[src/rtl/sort_seq_ctrl.sv]
// Sequential odd-even transposition sort engine with valid/ready input and output.
// One compare-exchange phase per clock; the result is held until the consumer takes it.
module sort_seq_ctrl #(
    parameter int N  = 8,
    parameter int W  = 4,
    parameter int CW = 8
) (
    input  logic          clk,
    input  logic          rst_n,
    input  logic          in_valid,
    output logic          in_ready,
    input  logic [N*W-1:0] in_data,
    input  logic          descend,
    output logic          out_valid,
    input  logic          out_ready,
    output logic [N*W-1:0] out_data,
    output logic          busy,
    output logic [CW-1:0] sort_count
);

    localparam int PW = (N > 2) ? $clog2(N) : 1;

    typedef enum logic [1:0] {
        IDLE = 2'd0,
        SORT = 2'd1,
        DONE = 2'd2
    } state_t;

    state_t         state;
    logic [PW-1:0]  phase;
    logic           dir;
    logic [W-1:0]   elem    [N];
    logic [W-1:0]   swapped [N];
    logic [N*W-1:0] next_data;

    // Even phases pair (0,1),(2,3)...; odd phases pair (1,2),(3,4)... so pairs never overlap.
    always_comb begin
        for (int i = 0; i < N; i++) begin
            elem[i] = out_data[(N-1-i)*W +: W];
        end
        swapped = elem;
        for (int i = 0; i < N - 1; i++) begin
            if (i[0] == phase[0]) begin
                if (dir ? (elem[i] < elem[i+1]) : (elem[i] > elem[i+1])) begin
                    swapped[i]   = elem[i+1];
                    swapped[i+1] = elem[i];
                end
            end
        end
        next_data = '0;
        for (int i = 0; i < N; i++) begin
            next_data[(N-1-i)*W +: W] = swapped[i];
        end
    end

    always_ff @(posedge clk or negedge rst_n) begin
        if (!rst_n) begin
            state      <= IDLE;
            out_data   <= '0;
            phase      <= '0;
            dir        <= 1'b0;
            sort_count <= '0;
            in_ready   <= 1'b1;
            out_valid  <= 1'b0;
            busy       <= 1'b0;
        end else begin
            case (state)
                IDLE: begin
                    if (in_valid && in_ready) begin
                        out_data <= in_data;
                        dir      <= descend;
                        phase    <= '0;
                        state    <= SORT;
                        in_ready <= 1'b0;
                        busy     <= 1'b1;
                    end
                end
                SORT: begin
                    out_data <= next_data;
                    // N phases always run, so latency never depends on the data.
                    if (phase == PW'(N - 1)) begin
                        phase     <= '0;
                        state     <= DONE;
                        out_valid <= 1'b1;
                    end else begin
                        phase <= phase + 1'b1;
                    end
                end
                DONE: begin
                    if (out_valid && out_ready) begin
                        state      <= IDLE;
                        out_valid  <= 1'b0;
                        in_ready   <= 1'b1;
                        busy       <= 1'b0;
                        sort_count <= sort_count + 1'b1;
                    end
                end
                default: begin
                    state     <= IDLE;
                    phase     <= '0;
                    in_ready  <= 1'b1;
                    out_valid <= 1'b0;
                    busy      <= 1'b0;
                end
            endcase
        end
    end

endmodule

[config.mk]
export PLATFORM = asap7
export DESIGN_NAME = sort_seq_ctrl
export DESIGN_NICKNAME = d
export VERILOG_FILES = /design/src/rtl/sort_seq_ctrl.sv
export SDC_FILE = /design/constraint.sdc
export NUM_CORES = 1
export LEC_CHECK = 0
export ABC_AREA = 1
export BUFFER_PORTS_ARGS = -buffer_cell BUFx3_ASAP7_75t_R
export CAP_MARGIN = 20
export CORE_ASPECT_RATIO = 0.75
export CORE_MARGIN = 1
export CORE_UTILIZATION = 60
export CORNER = WC
export CTS_CLUSTER_SIZE = 10
export DETAILED_ROUTE_END_ITERATION = 8
export MAX_ROUTING_LAYER = M5
export PLACE_DENSITY = 0.84
export SLEW_MARGIN = 20
export SYNTH_ARGS = -nofsm -noshare
export SYNTH_HDL_FRONTEND = slang
export SYNTH_SLANG_ARGS = --single-unit
[constraint.sdc]
# times in ps, capacitances in fF
create_clock -name clk -period 1000 [get_ports clk]
set_input_delay 200 -clock clk [delete_from_list [all_inputs] [get_ports clk]]
set_output_delay 200 -clock clk [all_outputs]
set_load 2 [all_outputs]
# Yosys cells after proc, flatten, opt, wreduce, memory -nomap -nowiden
# Index checks and enable logic that the tools add are counted.
# totals
regBits,49
out_inout_bits,43
wordCells,89
# classes
addsub,2
n_lt_le_gt_ge,14
n_eq_ne,9
n_mux,38
bitwise,3
n_reduce_logical,13
# ops
op,count
$mux 8,14
$pmux 32 s2,1
$mux 32,1
$gt 4x4->1,7
$lt 4x4->1,7
$mux 1,12
$ne 2x2->1 const B,6
$pmux 1 s3,3
$pmux 3 s3,1
$reduce_and 3->1,3
$add 8x1->8 const B,1
$reduce_and 2->1,4
$reduce_and 4->1,2
$mux 2,3
$mux 3,2
$pmux 2 s3,1
$add 3x1->3 const B,1
$eq 3x3->1 const B,1
$not 1->1,3
$eq 2x1->1 const B,1
$eq 2x2->1 const B,1
$logic_and 1x1->1,2
$logic_not 2->1,1
$reduce_bool 2->1,1

# Depth between registers and ports, before layout
# Gate-level depths: netlist of run 1.
# depth
word_depth,17
mapped_depth,12

# Worst setup path before layout of run 1
# No wires, ideal clock.
# synth_timing
path_type,reg-to-reg
from,reg out_data[17]
to,reg out_data[20]
setup_time_ps,37.2
t_arrival_ps,455.8
t_required_ps,962.8
slack_ps,507.1
stages_incl_launch_ff,11
n_path_buf,0
cell_sequence,DFFASRHQNx1 > INVx4 > NOR2x1 > AOI21x1 > OAI21x1 > NOR2x2 > AOI21x1 > NAND2x2 > NAND2x2 > NAND2x1 > OAI21x1
# synth_between
elab_chain_len,5
word_cells_on_any_way,6
classes_between,order compare: 2; mux: 4
# synth_lines
item,line_no,rtl
start: declaration,16,"output logic [N*W-1:0] out_data,"
start signal: assignment,70,out_data <= in_data;
start signal: assignment,79,out_data <= next_data;
$gt 4x4->1 or $lt 4x4->1 (tied branches),44,if (dir ? (elem[i] < elem[i+1]) : (elem[i] > elem[i+1])) begin
$mux 1 (*),44,
$mux 8 (*),44,
$mux 8 (*),43,if (i[0] == phase[0]) begin
$pmux 32 s2 (*),67,case (state)
# Mark *: on every way between the ends. The rest lies on a longest branch, timed or not.
# A chain may end at the register's enable or synchronous reset.

# Final worst setup path of run 1
# layout_timing
from,reg state[1]
to,reg out_data[24]
# layout_between
elab_chain_len,3
word_cells_on_any_way,6
classes_between,eq/ne: 2; mux: 1; reduce/logical: 3
# layout_lines
item,line_no,rtl
start: declaration,29,state_t state;
start signal: assignment,58,state <= IDLE;
start signal: assignment,73,state <= SORT;
start signal: assignment,83,state <= DONE;
$eq 2x1->1 or $logic_not 2->1 (tied branches),67,
$reduce_bool 2->1 (no line) or $ne 2x2->1 (tied branches),n/a,
$reduce_and 2->1 (no line),n/a,
# Several ways; a longest one is shown, not always the timed one.

==> Flow_metrics.wiki, run 1 <==
{| class="wikitable"
! Metric !! Value
|-
| Area of the multi-input gates || 49.8 um^2
|-
| Top Ports || 80
|-
| Fraction of layout cells with a size suffix above 1 || 0.249
|-
| Fin Setup TNS || 0 ps
|-
| Width of the chip || between 15 and 20 um
|-
| Final design instance area without fill || between 80 and 90 um^2
|-
| Data required time of the worst path || between 1000 and 1500 ps
|-
| Worst hold start || busy
|-
| Worst EP arrival || ~730 ps
|-
| Number of max-slew violations in the final report || 0
|-
| GRT overflow || 0
|-
| Hold-fix buffer count after cts || 0
|-
| Placer congestion estimate || 0.631
|-
| Initial cell density of the core || 0.610
|-
| Clock transition at the register clock pins on the worst setup and hold paths after CTS || 50 ps
|-
| Most common cell after layout, fill and taps aside || OAI21x1_ASAP7_75t_R
|-
| Hold Violations, Final || 0
|-
| Max Freq || ~1.5 GHz
|-
| Post-detailed-route count of antenna-violating nets || 0
|-
| Mean instance size in the synthesized netlist || 0.123 um^2
|-
| Leading post-synthesis cells by cell area || DFFASRHQNx1_ASAP7_75t_R (24%), OAI21x1_ASAP7_75t_R (17%), NAND2x1_ASAP7_75t_R (10%), AOI21x1_ASAP7_75t_R (7.7%), NOR2x1_ASAP7_75t_R (7.5%)
|-
| Post-CTS sizing || 0
|-
| Number of DRC markers after the initial detailed-route iteration || between 100 and 150
|-
| Share of the yosys chip area belonging to registers || 0.241
|-
| Global-route wire length before repair || about 2.5 mm
|-
| # H-tree levels || 2
|-
| Sequential cell area || around 19 um^2
|-
| Vias in the first global route || 5,248
|-
| Die Footprint || 178 um^2
|-
| ANT cells || 0
|-
| Clock buffers created by TritonCTS || 5
|-
| Area share of the largest cell type after synthesis || 0.241
|-
| Utilization after layout || 0.678
|-
| Leading cell types in the layout, fill and taps excluded || OAI21x1_ASAP7_75t_R (112), NAND2x1_ASAP7_75t_R (92), BUFx3_ASAP7_75t_R (79)
|-
| Post-placement cell area || ~85 um^2
|-
| CTS tree || done
|-
| Core area || 126 um^2
|-
| Grt M2 use || 0.265
|-
| R2r startpoint || state[1]
|-
| Reg-to-reg endpoint || out_data[24]
|-
| Critical path buffers and inverters || 3
|-
| Port buffer count || 79
|-
| Count of clock tree sinks || 49
|-
| Relative slew slack || 0.271
|-
| Worst Hold Class || reg2reg
|-
| Vert. Die Dim || ~12 um
|-
| Worst path top cell family by delay || flip-flops
|-
| Maximum number of pins on one net before global-route repair || 50
|-
| Cell count after synthesis || around 630
|-
| Final worst clock skew || approximately 7.8 ps
|-
| Global-route track usage on M3 || 0.220
|-
| Synthesis-stage register bit count || just under 50
|-
| Vias || between 5,000 and 6,000
|-
| Critical path capture point type || flip-flop
|-
| Filler cell count || 663
|-
| Maximum fanout along the worst path || 22
|-
| Maximum clock insertion buffer count || 2
|-
| Cell row count || 36
|-
| Clock latency reported for the late side of the worst-skew pair || between 80 and 90 ps
|-
| HPWL after detailed placement || ~1.3 mm
|-
| Clock period minus final worst setup slack || approximately 650 ps
|-
| Vias/cell || 6.94
|-
| Area of the mapped netlist || between 70 and 80 um^2
|-
| Critical path's slowest cell || DFFASRHQNx1_ASAP7_75t_R
|-
| Post-detailed-route wirelength per cell || between 1.5 and 2 um
|-
| Max-cap viol count || 0
|-
| Hold EP || busy
|-
| Worst Hold Slack || about 85 ps
|-
| Yosys synthesis warning count || 1
|-
| Most crowded layer after global routing || M2
|-
| Launching element type of the critical path || flip-flop
|-
| Critical-path cell list || AND2x2, INVx1, AO21x1, AND2x2, INVx1, AOI21x1, INVx3, OAI21x1, OAI21x1
|-
| Final period utilization || 0.646
|-
| Worst-margin pin slew || between 200 and 250 ps
|-
| Classification of the worst setup path || reg2reg
|-
| Area grow syn2layout || 11.2%
|-
| Clk root buf || BUFx4_ASAP7_75t_R
|-
| Result of the run || complete, no violations
|-
| Count of nets after finishing || roughly 760
|-
| DRC || 0
|-
| Delay of the slowest cell on the worst path || 187 ps
|-
| Number of search-and-repair iterations in the first detailed-routing pass || 4
|-
| Reg2reg setup slack || ~350 ps
|-
| Hold Path Cell Cnt || 1
|-
| Overall routed net length || 1.54 mm
|-
| FF-to-FF path depth || 9
|-
| Library cell occupying the most area in the post-synthesis netlist || DFFASRHQNx1_ASAP7_75t_R
|-
| Distinct cell type count after synthesis || 33
|-
| GR Layer Usage M4 || 0.0212
|-
| Final Setup Violations || 0
|-
| Number of post-CTS setup repair buffers || 0
|-
| Gr usage total || 0.141
|-
| Setup repair after global routing missed its margin || false
|}
## through the flow
stage | cells | worst slack (ps)
detailed placement | 792 | 365
floorplan | 674 | 507
CTS | 800 | 358
finish | 800 | 354
global route | 800 | 331
global placement | 792 | 377
## flip-flops by register name (all words and copies together), names as in the netlist
name	count
busy	1
dir	1
in_ready	1
out_data	32
out_valid	1
phase	3
sort_count	8
state	2
## metal layers
| layer | wire (um) | share of wire |
|---|---|---|
| M2 | 578 | 0.38 |
| M6 | 0 | 0 |
| M5 | 45 | 0.029 |
| M4 | 160 | 0.10 |
| M7 | 0 | 0 |
| M3 | 750 | 0.49 |
## how the worst max path moves through the flow
stage	start	to	slack, ps	depth (start not counted)
3_3_place_gp	state[1]	out_data[6]	377	8
3_5_place_dp	state[1]	out_data[6]	365	8
5_1_grt	state[1]	out_data[25]	331	9
2_1_floorplan	out_data[17]	out_data[20]	507	10
6_report	state[1]	out_data[24]	354	9
4_1_cts	state[1]	out_data[27]	358	9
## logic make-up after synthesis
logic type / count (synthesis) / share of synthesized area
DFF: 49 / 0.241
other: 1 / 0.000567
and+or+nand+nor: 218 / 0.285
AOI/OAI and AO/OA: 203 / 0.299
xor gates and xnor gates: 29 / 0.0614
buffers and inverters: 126 / 0.113
## cell type report
| cell class | instances | share of cell area |
|---|---|---|
| inverter | 88 | 0.0539 |
| tap | 72 | 0.0245 |
| clock inverter | 3 | 0.00901 |
| clock buffer | 5 | 0.00595 |
| multi-input combinational | 450 | 0.580 |
| sequential | 49 | 0.216 |
| tie | 49 | 0.0250 |
| timing repair buffer | 84 | 0.0848 |
## synth_stat cells
cell / instances
NOR2x2_ASAP7_75t_R: 8
BUFx2_ASAP7_75t_R: 14
AND5x1_ASAP7_75t_R: 1
NOR2x1_ASAP7_75t_R: 66
XNOR2x1_ASAP7_75t_R: 6
AO21x1_ASAP7_75t_R: 28
INVx2_ASAP7_75t_R: 22
OR3x1_ASAP7_75t_R: 1
OA22x2_ASAP7_75t_R: 4
INVx1_ASAP7_75t_R: 54
AO32x1_ASAP7_75t_R: 1
AOI21x1_ASAP7_75t_R: 51
XNOR2x2_ASAP7_75t_R: 9
INVx3_ASAP7_75t_R: 7
NAND2x2_ASAP7_75t_R: 10
OA21x2_ASAP7_75t_R: 2
DFFASRHQNx1_ASAP7_75t_R: 49
TIEHIx1_ASAP7_75t_R: 1
INVx5_ASAP7_75t_R: 2
OAI21x1_ASAP7_75t_R: 112
INVx4_ASAP7_75t_R: 3
AND3x1_ASAP7_75t_R: 7
XOR2x2_ASAP7_75t_R: 14
BUFx4f_ASAP7_75t_R: 3
BUFx12f_ASAP7_75t_R: 2
NAND3x1_ASAP7_75t_R: 24
NOR3x1_ASAP7_75t_R: 1
AND2x2_ASAP7_75t_R: 7
BUFx6f_ASAP7_75t_R: 9
NAND2x1_ASAP7_75t_R: 92
AOI22x1_ASAP7_75t_R: 5
BUFx3_ASAP7_75t_R: 10
OR2x2_ASAP7_75t_R: 1
Power of run 1 is not shown: default switching activity piles up to over one toggle a cycle in this logic, so the estimate is an artifact.
==> run 2: changes to the inputs <==
==> constraint.sdc (replaced) <==
# times in ps, capacitances in fF
create_clock -name clk -period 660 [get_ports clk]
set_input_delay 132 -clock clk [delete_from_list [all_inputs] [get_ports clk]]
set_output_delay 132 -clock clk [all_outputs]
set_load 2 [all_outputs]
==> run 2 against run 1 <==
  * Largest cell class unchanged
  * Critical endpoint is now out_data[3]
  * Non-clock buffer count increased by 8
  * Worst hold slack lost 52 ps
  * Register-to-register slack lost 260 ps
  * Design area grew 0.66%
  * Count of clock-buffer cells in the layout unchanged
  * Critical path type unchanged
  * Critical path depth shrank 1
  * Via count is 0.63% higher
  * Highest routed layer unchanged
  * Final cell count up 1.0%
==> Flow_metrics.wiki, run 2 (synthesis results as in run 1) <==
{| class="wikitable"
! Metric !! Value
|-
| Result of the run || complete, no violations (unchanged)
|-
| Post-CTS sizing || 0 (unchanged)
|-
| Data required time of the worst path || 714 ps (was 1083 ps)
|-
| Reg-to-reg endpoint || out_data[3] (was out_data[24])
|-
| Cell row count || 36 (unchanged)
|-
| Final period utilization || 0.851 (was 0.646)
|-
| Post-detailed-route wirelength per cell || 1.94 um (was 1.92 um)
|-
| Clock transition at the register clock pins on the worst setup and hold paths after CTS || 47 ps (was 50 ps)
|-
| Clock buffers created by TritonCTS || 5 (unchanged)
|-
| Worst Hold Class || in2async (was reg2reg)
|-
| Classification of the worst setup path || reg2reg (unchanged)
|-
| Hold Violations, Final || 0 (unchanged)
|-
| Vias || 5,586 (was 5,551)
|-
| # H-tree levels || 2 (unchanged)
|-
| Vias in the first global route || 5,371 (was 5,248)
|-
| Number of max-slew violations in the final report || 0 (unchanged)
|-
| Setup WS pre-CTS || 105 ps (was 365 ps)
|-
| Area grow syn2layout || 12.0% (was 11.2%)
|-
| Number of post-CTS setup repair buffers || 0 (unchanged)
|-
| Count of nets after finishing || 772 (was 764)
|-
| Initial cell density of the core || 0.610 (unchanged)
|-
| Maximum fanout along the worst path || 10 (was 22)
|-
| Worst-margin pin slew || 185 ps (was 233 ps)
|-
| Global-route wire length before repair || 2.58 mm (was 2.51 mm)
|-
| Post-detailed-route count of antenna-violating nets || 0 (unchanged)
|-
| Count of clock tree sinks || 49 (unchanged)
|-
| PnR worst setup slack || 98.1 ps (was 354 ps)
|-
| ANT cells || 0 (unchanged)
|-
| Die Footprint || 178 um^2 (unchanged)
|-
| Relative slew slack || 0.421 (was 0.271)
|-
| Number of DRC markers after the initial detailed-route iteration || 80 (was 136)
|-
| Clk root buf || BUFx4_ASAP7_75t_R (unchanged)
|-
| Hold-fix buffer count after cts || 0 (unchanged)
|-
| Post-placement cell area || 85.0 um^2 (was 84.5 um^2)
|-
| Core area || 126 um^2 (unchanged)
|-
| Fin Setup TNS || 0 ps (unchanged)
|-
| Worst EP arrival || 616 ps (was 729 ps)
|-
| Width of the chip || 15.1 um (unchanged)
|-
| Port buffer count || 79 (unchanged)
|-
| Max Freq || 1.78 GHz (was 1.55 GHz)
|-
| Final design instance area without fill || 86.4 um^2 (was 85.8 um^2)
|-
| CTS tree || done (unchanged)
|-
| Final worst clock skew || 6.23 ps (was 7.79 ps)
|-
| Clock latency reported for the late side of the worst-skew pair || 87 ps (was 89 ps)
|-
| Vias/cell || 6.91 (was 6.94)
|-
| Maximum number of pins on one net before global-route repair || 50 (unchanged)
|-
| Placer congestion estimate || 0.648 (was 0.631)
|-
| Utilization after layout || 0.683 (was 0.678)
|-
| Fraction of layout cells with a size suffix above 1 || 0.257 (was 0.249)
|-
| Critical path capture point type || flip-flop (unchanged)
|-
| Final Setup Violations || 0 (unchanged)
|-
| Clock period minus final worst setup slack || 562 ps (was 646 ps)
|-
| Top Registers || out_data: 32 flops, sort_count: 8 flops, phase: 3 flops (unchanged)
|-
| Overall routed net length || 1.57 mm (was 1.54 mm)
|-
| Launching element type of the critical path || flip-flop (unchanged)
|-
| FF-to-FF path depth || 8 (was 9)
|-
| GRT overflow || 0 (unchanged)
|-
| Most common cell after layout, fill and taps aside || OAI21x1_ASAP7_75t_R (unchanged)
|-
| Register name with the most flops || out_data (unchanged)
|-
| DRC || 0 (unchanged)
|-
| Maximum clock insertion buffer count || 2 (unchanged)
|-
| Max-cap viol count || 0 (unchanged)
|-
| Leading cell types in the layout, fill and taps excluded || OAI21x1_ASAP7_75t_R (112), NAND2x1_ASAP7_75t_R (92), BUFx3_ASAP7_75t_R (80) (was OAI21x1_ASAP7_75t_R (112), NAND2x1_ASAP7_75t_R (92), BUFx3_ASAP7_75t_R (79))
|-
| Gr usage total || 0.145 (was 0.141)
|-
| Vert. Die Dim || 11.8 um (unchanged)
|-
| HPWL after detailed placement || 1.30 mm (was 1.26 mm)
|-
| Number of search-and-repair iterations in the first detailed-routing pass || 4 (unchanged)
|-
| Setup repair after global routing missed its margin || false (unchanged)
|-
| Largest register FFs || 32 (unchanged)
|-
| R2r startpoint || out_data[7] (was state[1])
|-
| Top Ports || 80 (unchanged)
|-
| Reg2reg setup slack || 98 ps (was 354 ps)
|}
## run 2: area by class of cell
type | count | area (um^2)
clock buffers | 5 | 0.510
fillers | 688 | 40.1
flip-flops and latches | 49 | 18.6
multi-input cells | 450 | 49.8
repair buffers | 92 | 8.30
inverters | 88 | 4.62
clock inverters | 3 | 0.321
tie cells | 49 | 2.14
well taps | 72 | 2.10
## run 2: worst max-delay path, stage by stage, from the launching register on
cell                     delay [ps]
DFFASRHQNx1_ASAP7_75t_R         160
XNOR2x2_ASAP7_75t_R              73
NAND2x2_ASAP7_75t_R              18
OAI21x1_ASAP7_75t_R              28
NOR2x1_ASAP7_75t_R               25
AOI21x1_ASAP7_75t_R              77
AO21x1_ASAP7_75t_R               96
NAND2x1_ASAP7_75t_R              33
OAI21x1_ASAP7_75t_R              17
## run 2: layer usage
layer | up-vias | global-route usage | wire length, um
M5 | 0 | 0.0176 | 40
M4 | 48 | 0.0243 | 158
M1 | 2162 | - | -
M2 | 3020 | 0.268 | 590
M3 | 356 | 0.231 | 781
M7 | - | - | 0
M6 | 0 | - | 0
## run 2: stage by stage
stage,cells,hold slack [ps]
2_1_floorplan,674,79.6
3_3_place_gp,798,82.7
3_5_place_dp,798,85.5
4_1_cts,806,64.4
5_1_grt,808,31.0
6_report,808,32.9
## run 2: worst max-delay path by stage
stage	start	endpoint	slack, ps	cells after the start
floorplan	out_data[17]	out_data[20]	167	10
global placement	out_data[7]	out_data[0]	123	8
global route	out_data[7]	out_data[3]	76	8
CTS	out_data[7]	out_data[3]	102	8
finish	out_data[7]	out_data[3]	98	8
detailed placement	out_data[7]	out_data[3]	105	8
Power of run 2 is left out for the same reason.
==> run 3: changes to the inputs <==
--- a/config.mk
+++ b/config.mk
@@ -8,7 +8,7 @@
 export ABC_AREA = 1
 export BUFFER_PORTS_ARGS = -buffer_cell BUFx3_ASAP7_75t_R
 export CAP_MARGIN = 20
-export CORE_ASPECT_RATIO = 0.75
+export CORE_ASPECT_RATIO = 0.5
 export CORE_MARGIN = 1
 export CORE_UTILIZATION = 60
 export CORNER = WC
==> run 3 against run 2 <==
  * Utilization is 0.48 points higher
  * Via count about the same
  * Worst hold slack better by 3.5 ps
  * Design area fell by 0.37%
==> Flow_metrics.wiki, run 3 (synthesis results as in run 1) <==
{| class="wikitable"
! Metric !! Value
|-
| Critical path buffers and inverters || 1 (was 0)
|-
| Clock transition at the register clock pins on the worst setup and hold paths after CTS || 46 ps (was 47 ps)
|-
| Fin Setup TNS || 0 ps (unchanged)
|-
| Final period utilization || 0.846 (was 0.851)
|-
| ANT cells || 0 (unchanged)
|-
| Max-cap viol count || 0 (unchanged)
|-
| Number of max-slew violations in the final report || 0 (unchanged)
|-
| Critical path capture point type || flip-flop (unchanged)
|-
| Gr usage total || 0.138 (was 0.145)
|-
| Final Setup Violations || 0 (unchanged)
|-
| Reg2reg setup slack || 102 ps (was 98 ps)
|-
| Vias || 5,590 (was 5,586)
|-
| Maximum number of pins on one net before global-route repair || 50 (unchanged)
|-
| Classification of the worst setup path || reg2reg (unchanged)
|-
| HPWL after detailed placement || 1.23 mm (was 1.30 mm)
|-
| Port buffer count || 79 (unchanged)
|-
| Number of DRC markers after the initial detailed-route iteration || 83 (was 80)
|-
| # H-tree levels || 2 (unchanged)
|-
| Post-CTS sizing || 0 (unchanged)
|-
| Critical Path Source || out_data[15] (was out_data[7])
|-
| Vias in the first global route || 5,190 (was 5,371)
|-
| Clock period minus final worst setup slack || 558 ps (was 562 ps)
|-
| Utilization after layout || 0.688 (was 0.683)
|-
| Critical-path cell list || XOR2x2, NOR2x1, INVx1, OAI21x1, OAI21x1, OAI21x1, NOR2x1, OAI21x1, NAND2x1 (was XNOR2x2, NAND2x2, OAI21x1, NOR2x1, AOI21x1, AO21x1, NAND2x1, OAI21x1)
|-
| Data required time of the worst path || 719 ps (was 714 ps)
|-
| Vias/cell || 7.03 (was 6.91)
|-
| Clk root buf || BUFx4_ASAP7_75t_R (unchanged)
|-
| Filler cell count || 722 (was 688)
|-
| Clock latency reported for the late side of the worst-skew pair || 87 ps (about the same)
|-
| Maximum clock insertion buffer count || 2 (unchanged)
|-
| Delay of the slowest cell on the worst path || 166 ps (was 160 ps)
|-
| Global-route wire length before repair || 2.49 mm (was 2.58 mm)
|-
| Most common cell after layout, fill and taps aside || OAI21x1_ASAP7_75t_R (unchanged)
|-
| Count of clock tree sinks || 49 (unchanged)
|-
| Post-detailed-route count of antenna-violating nets || 0 (unchanged)
|-
| Largest register FFs || 32 (unchanged)
|-
| Top Registers || out_data: 32 flops, sort_count: 8 flops, phase: 3 flops (unchanged)
|-
| CTS tree || done (unchanged)
|-
| GRT overflow || 0 (unchanged)
|-
| Hold-fix buffer count after cts || 0 (unchanged)
|-
| R2r startpoint || out_data[15] (was out_data[7])
|-
| Result of the run || complete, no violations (unchanged)
|-
| Critical path's slowest cell || DFFASRHQNx1_ASAP7_75t_R (unchanged)
|-
| Number of search-and-repair iterations in the first detailed-routing pass || 4 (unchanged)
|-
| Worst EP arrival || 618 ps (was 616 ps)
|-
| Worst-margin pin slew || 240 ps (was 185 ps)
|-
| Hold Violations, Final || 0 (unchanged)
|-
| Vert. Die Dim || 10.0 um (was 11.8 um)
|-
| Placer congestion estimate || 0.636 (was 0.648)
|-
| Register name with the most flops || out_data (unchanged)
|-
| Leading cell types in the layout, fill and taps excluded || OAI21x1_ASAP7_75t_R (112), NAND2x1_ASAP7_75t_R (92), BUFx3_ASAP7_75t_R (80) (unchanged)
|-
| Clock buffers created by TritonCTS || 5 (unchanged)
|-
| Count of nets after finishing || 773 (was 772)
|-
| Fraction of layout cells with a size suffix above 1 || 0.258 (was 0.257)
|-
| Relative slew slack || 0.249 (was 0.421)
|-
| Number of post-CTS setup repair buffers || 0 (unchanged)
|-
| Area grow syn2layout || 11.6% (was 12.0%)
|-
| Worst Hold Class || in2async (unchanged)
|-
| Width of the chip || 18.0 um (was 15.1 um)
|-
| Die Footprint || 181 um^2 (was 178 um^2)
|-
| Initial cell density of the core || 0.616 (was 0.610)
|-
| Core area || 125 um^2 (was 126 um^2)
|-
| Launching element type of the critical path || flip-flop (unchanged)
|-
| Cell seen most often among critical-path stages || OAI21x1_ASAP7_75t_R (unchanged)
|-
| Post-detailed-route wirelength per cell || 1.94 um (about the same)
|-
| Overall routed net length || 1.54 mm (was 1.57 mm)
|-
| Setup repair after global routing missed its margin || false (unchanged)
|-
| Max Freq || 1.79 GHz (was 1.78 GHz)
|-
| Worst path top cell family by delay || compound AO/OA/AOI/OAI gates (unchanged)
|-
| Maximum fanout along the worst path || 9 (was 10)
|-
| Top Ports || 80 (unchanged)
|-
| DRC || 0 (unchanged)
|-
| Final worst clock skew || 6.34 ps (was 6.23 ps)
|-
| Cell row count || 29 (was 36)
|}
## run 3: worst paths after layout
check | endpoint | cells past startpoint
worst min-delay path | out_data[31] | 1
worst max register to register | out_data[17] | 9
max in group asynchronous | out_data[9] | 3
min in group clk | out_data[29] | 3
worst max-delay path | out_data[17] | 9
worst min register to register | busy | 1
## run 3: per-stage QoR
step / hold slack (ps) / area (um^2) / setup WS (ps) / std cells
2_1_floorplan: 79.6 / 79.2 / 167 / 674
3_3_place_gp: 83.7 / 84.7 / 116 / 785
3_5_place_dp: 85.6 / 84.7 / 111 / 785
4_1_cts: 63.8 / 85.6 / 106 / 793
5_1_grt: 32.4 / 86.1 / 88.3 / 795
6_report: 36.4 / 86.1 / 102 / 795
## run 3: layout make-up
| class | count | area [um^2] | area share |
|---|---|---|---|
| Clock buffer | 6 | 0.685 | 0.00796 |
| Sequential cell | 49 | 18.6 | 0.216 |
| Tap cell | 58 | 1.69 | 0.0197 |
| Timing Repair Buffer | 93 | 8.31 | 0.0966 |
| Multi-Input combinational cell | 450 | 49.8 | 0.579 |
| Inverter | 88 | 4.62 | 0.0537 |
| Clock inverter | 2 | 0.219 | 0.00254 |
| Tie cell | 49 | 2.14 | 0.0249 |
## run 3: metal layers
metal  vias up  global-route usage  routed length [um]
M5           0              0.0212                  46
M4          51              0.0217                 162
M2        3037               0.277                 622
M6           0                   -                   0
M1        2160                   -                   -
M7           -                   -                   0
M3         342               0.199                 708
## run 3: worst register-to-register path: cells and delay by family (launching register included)
kind	cells	stage delay (ps)
AOI/OAI and AO/OA	4	188
DFF	1	166
and+or+nand+nor	3	81
xor gates and xnor gates	1	76
buffers and inverters	1	20
Power of run 3 is left out for the same reason.
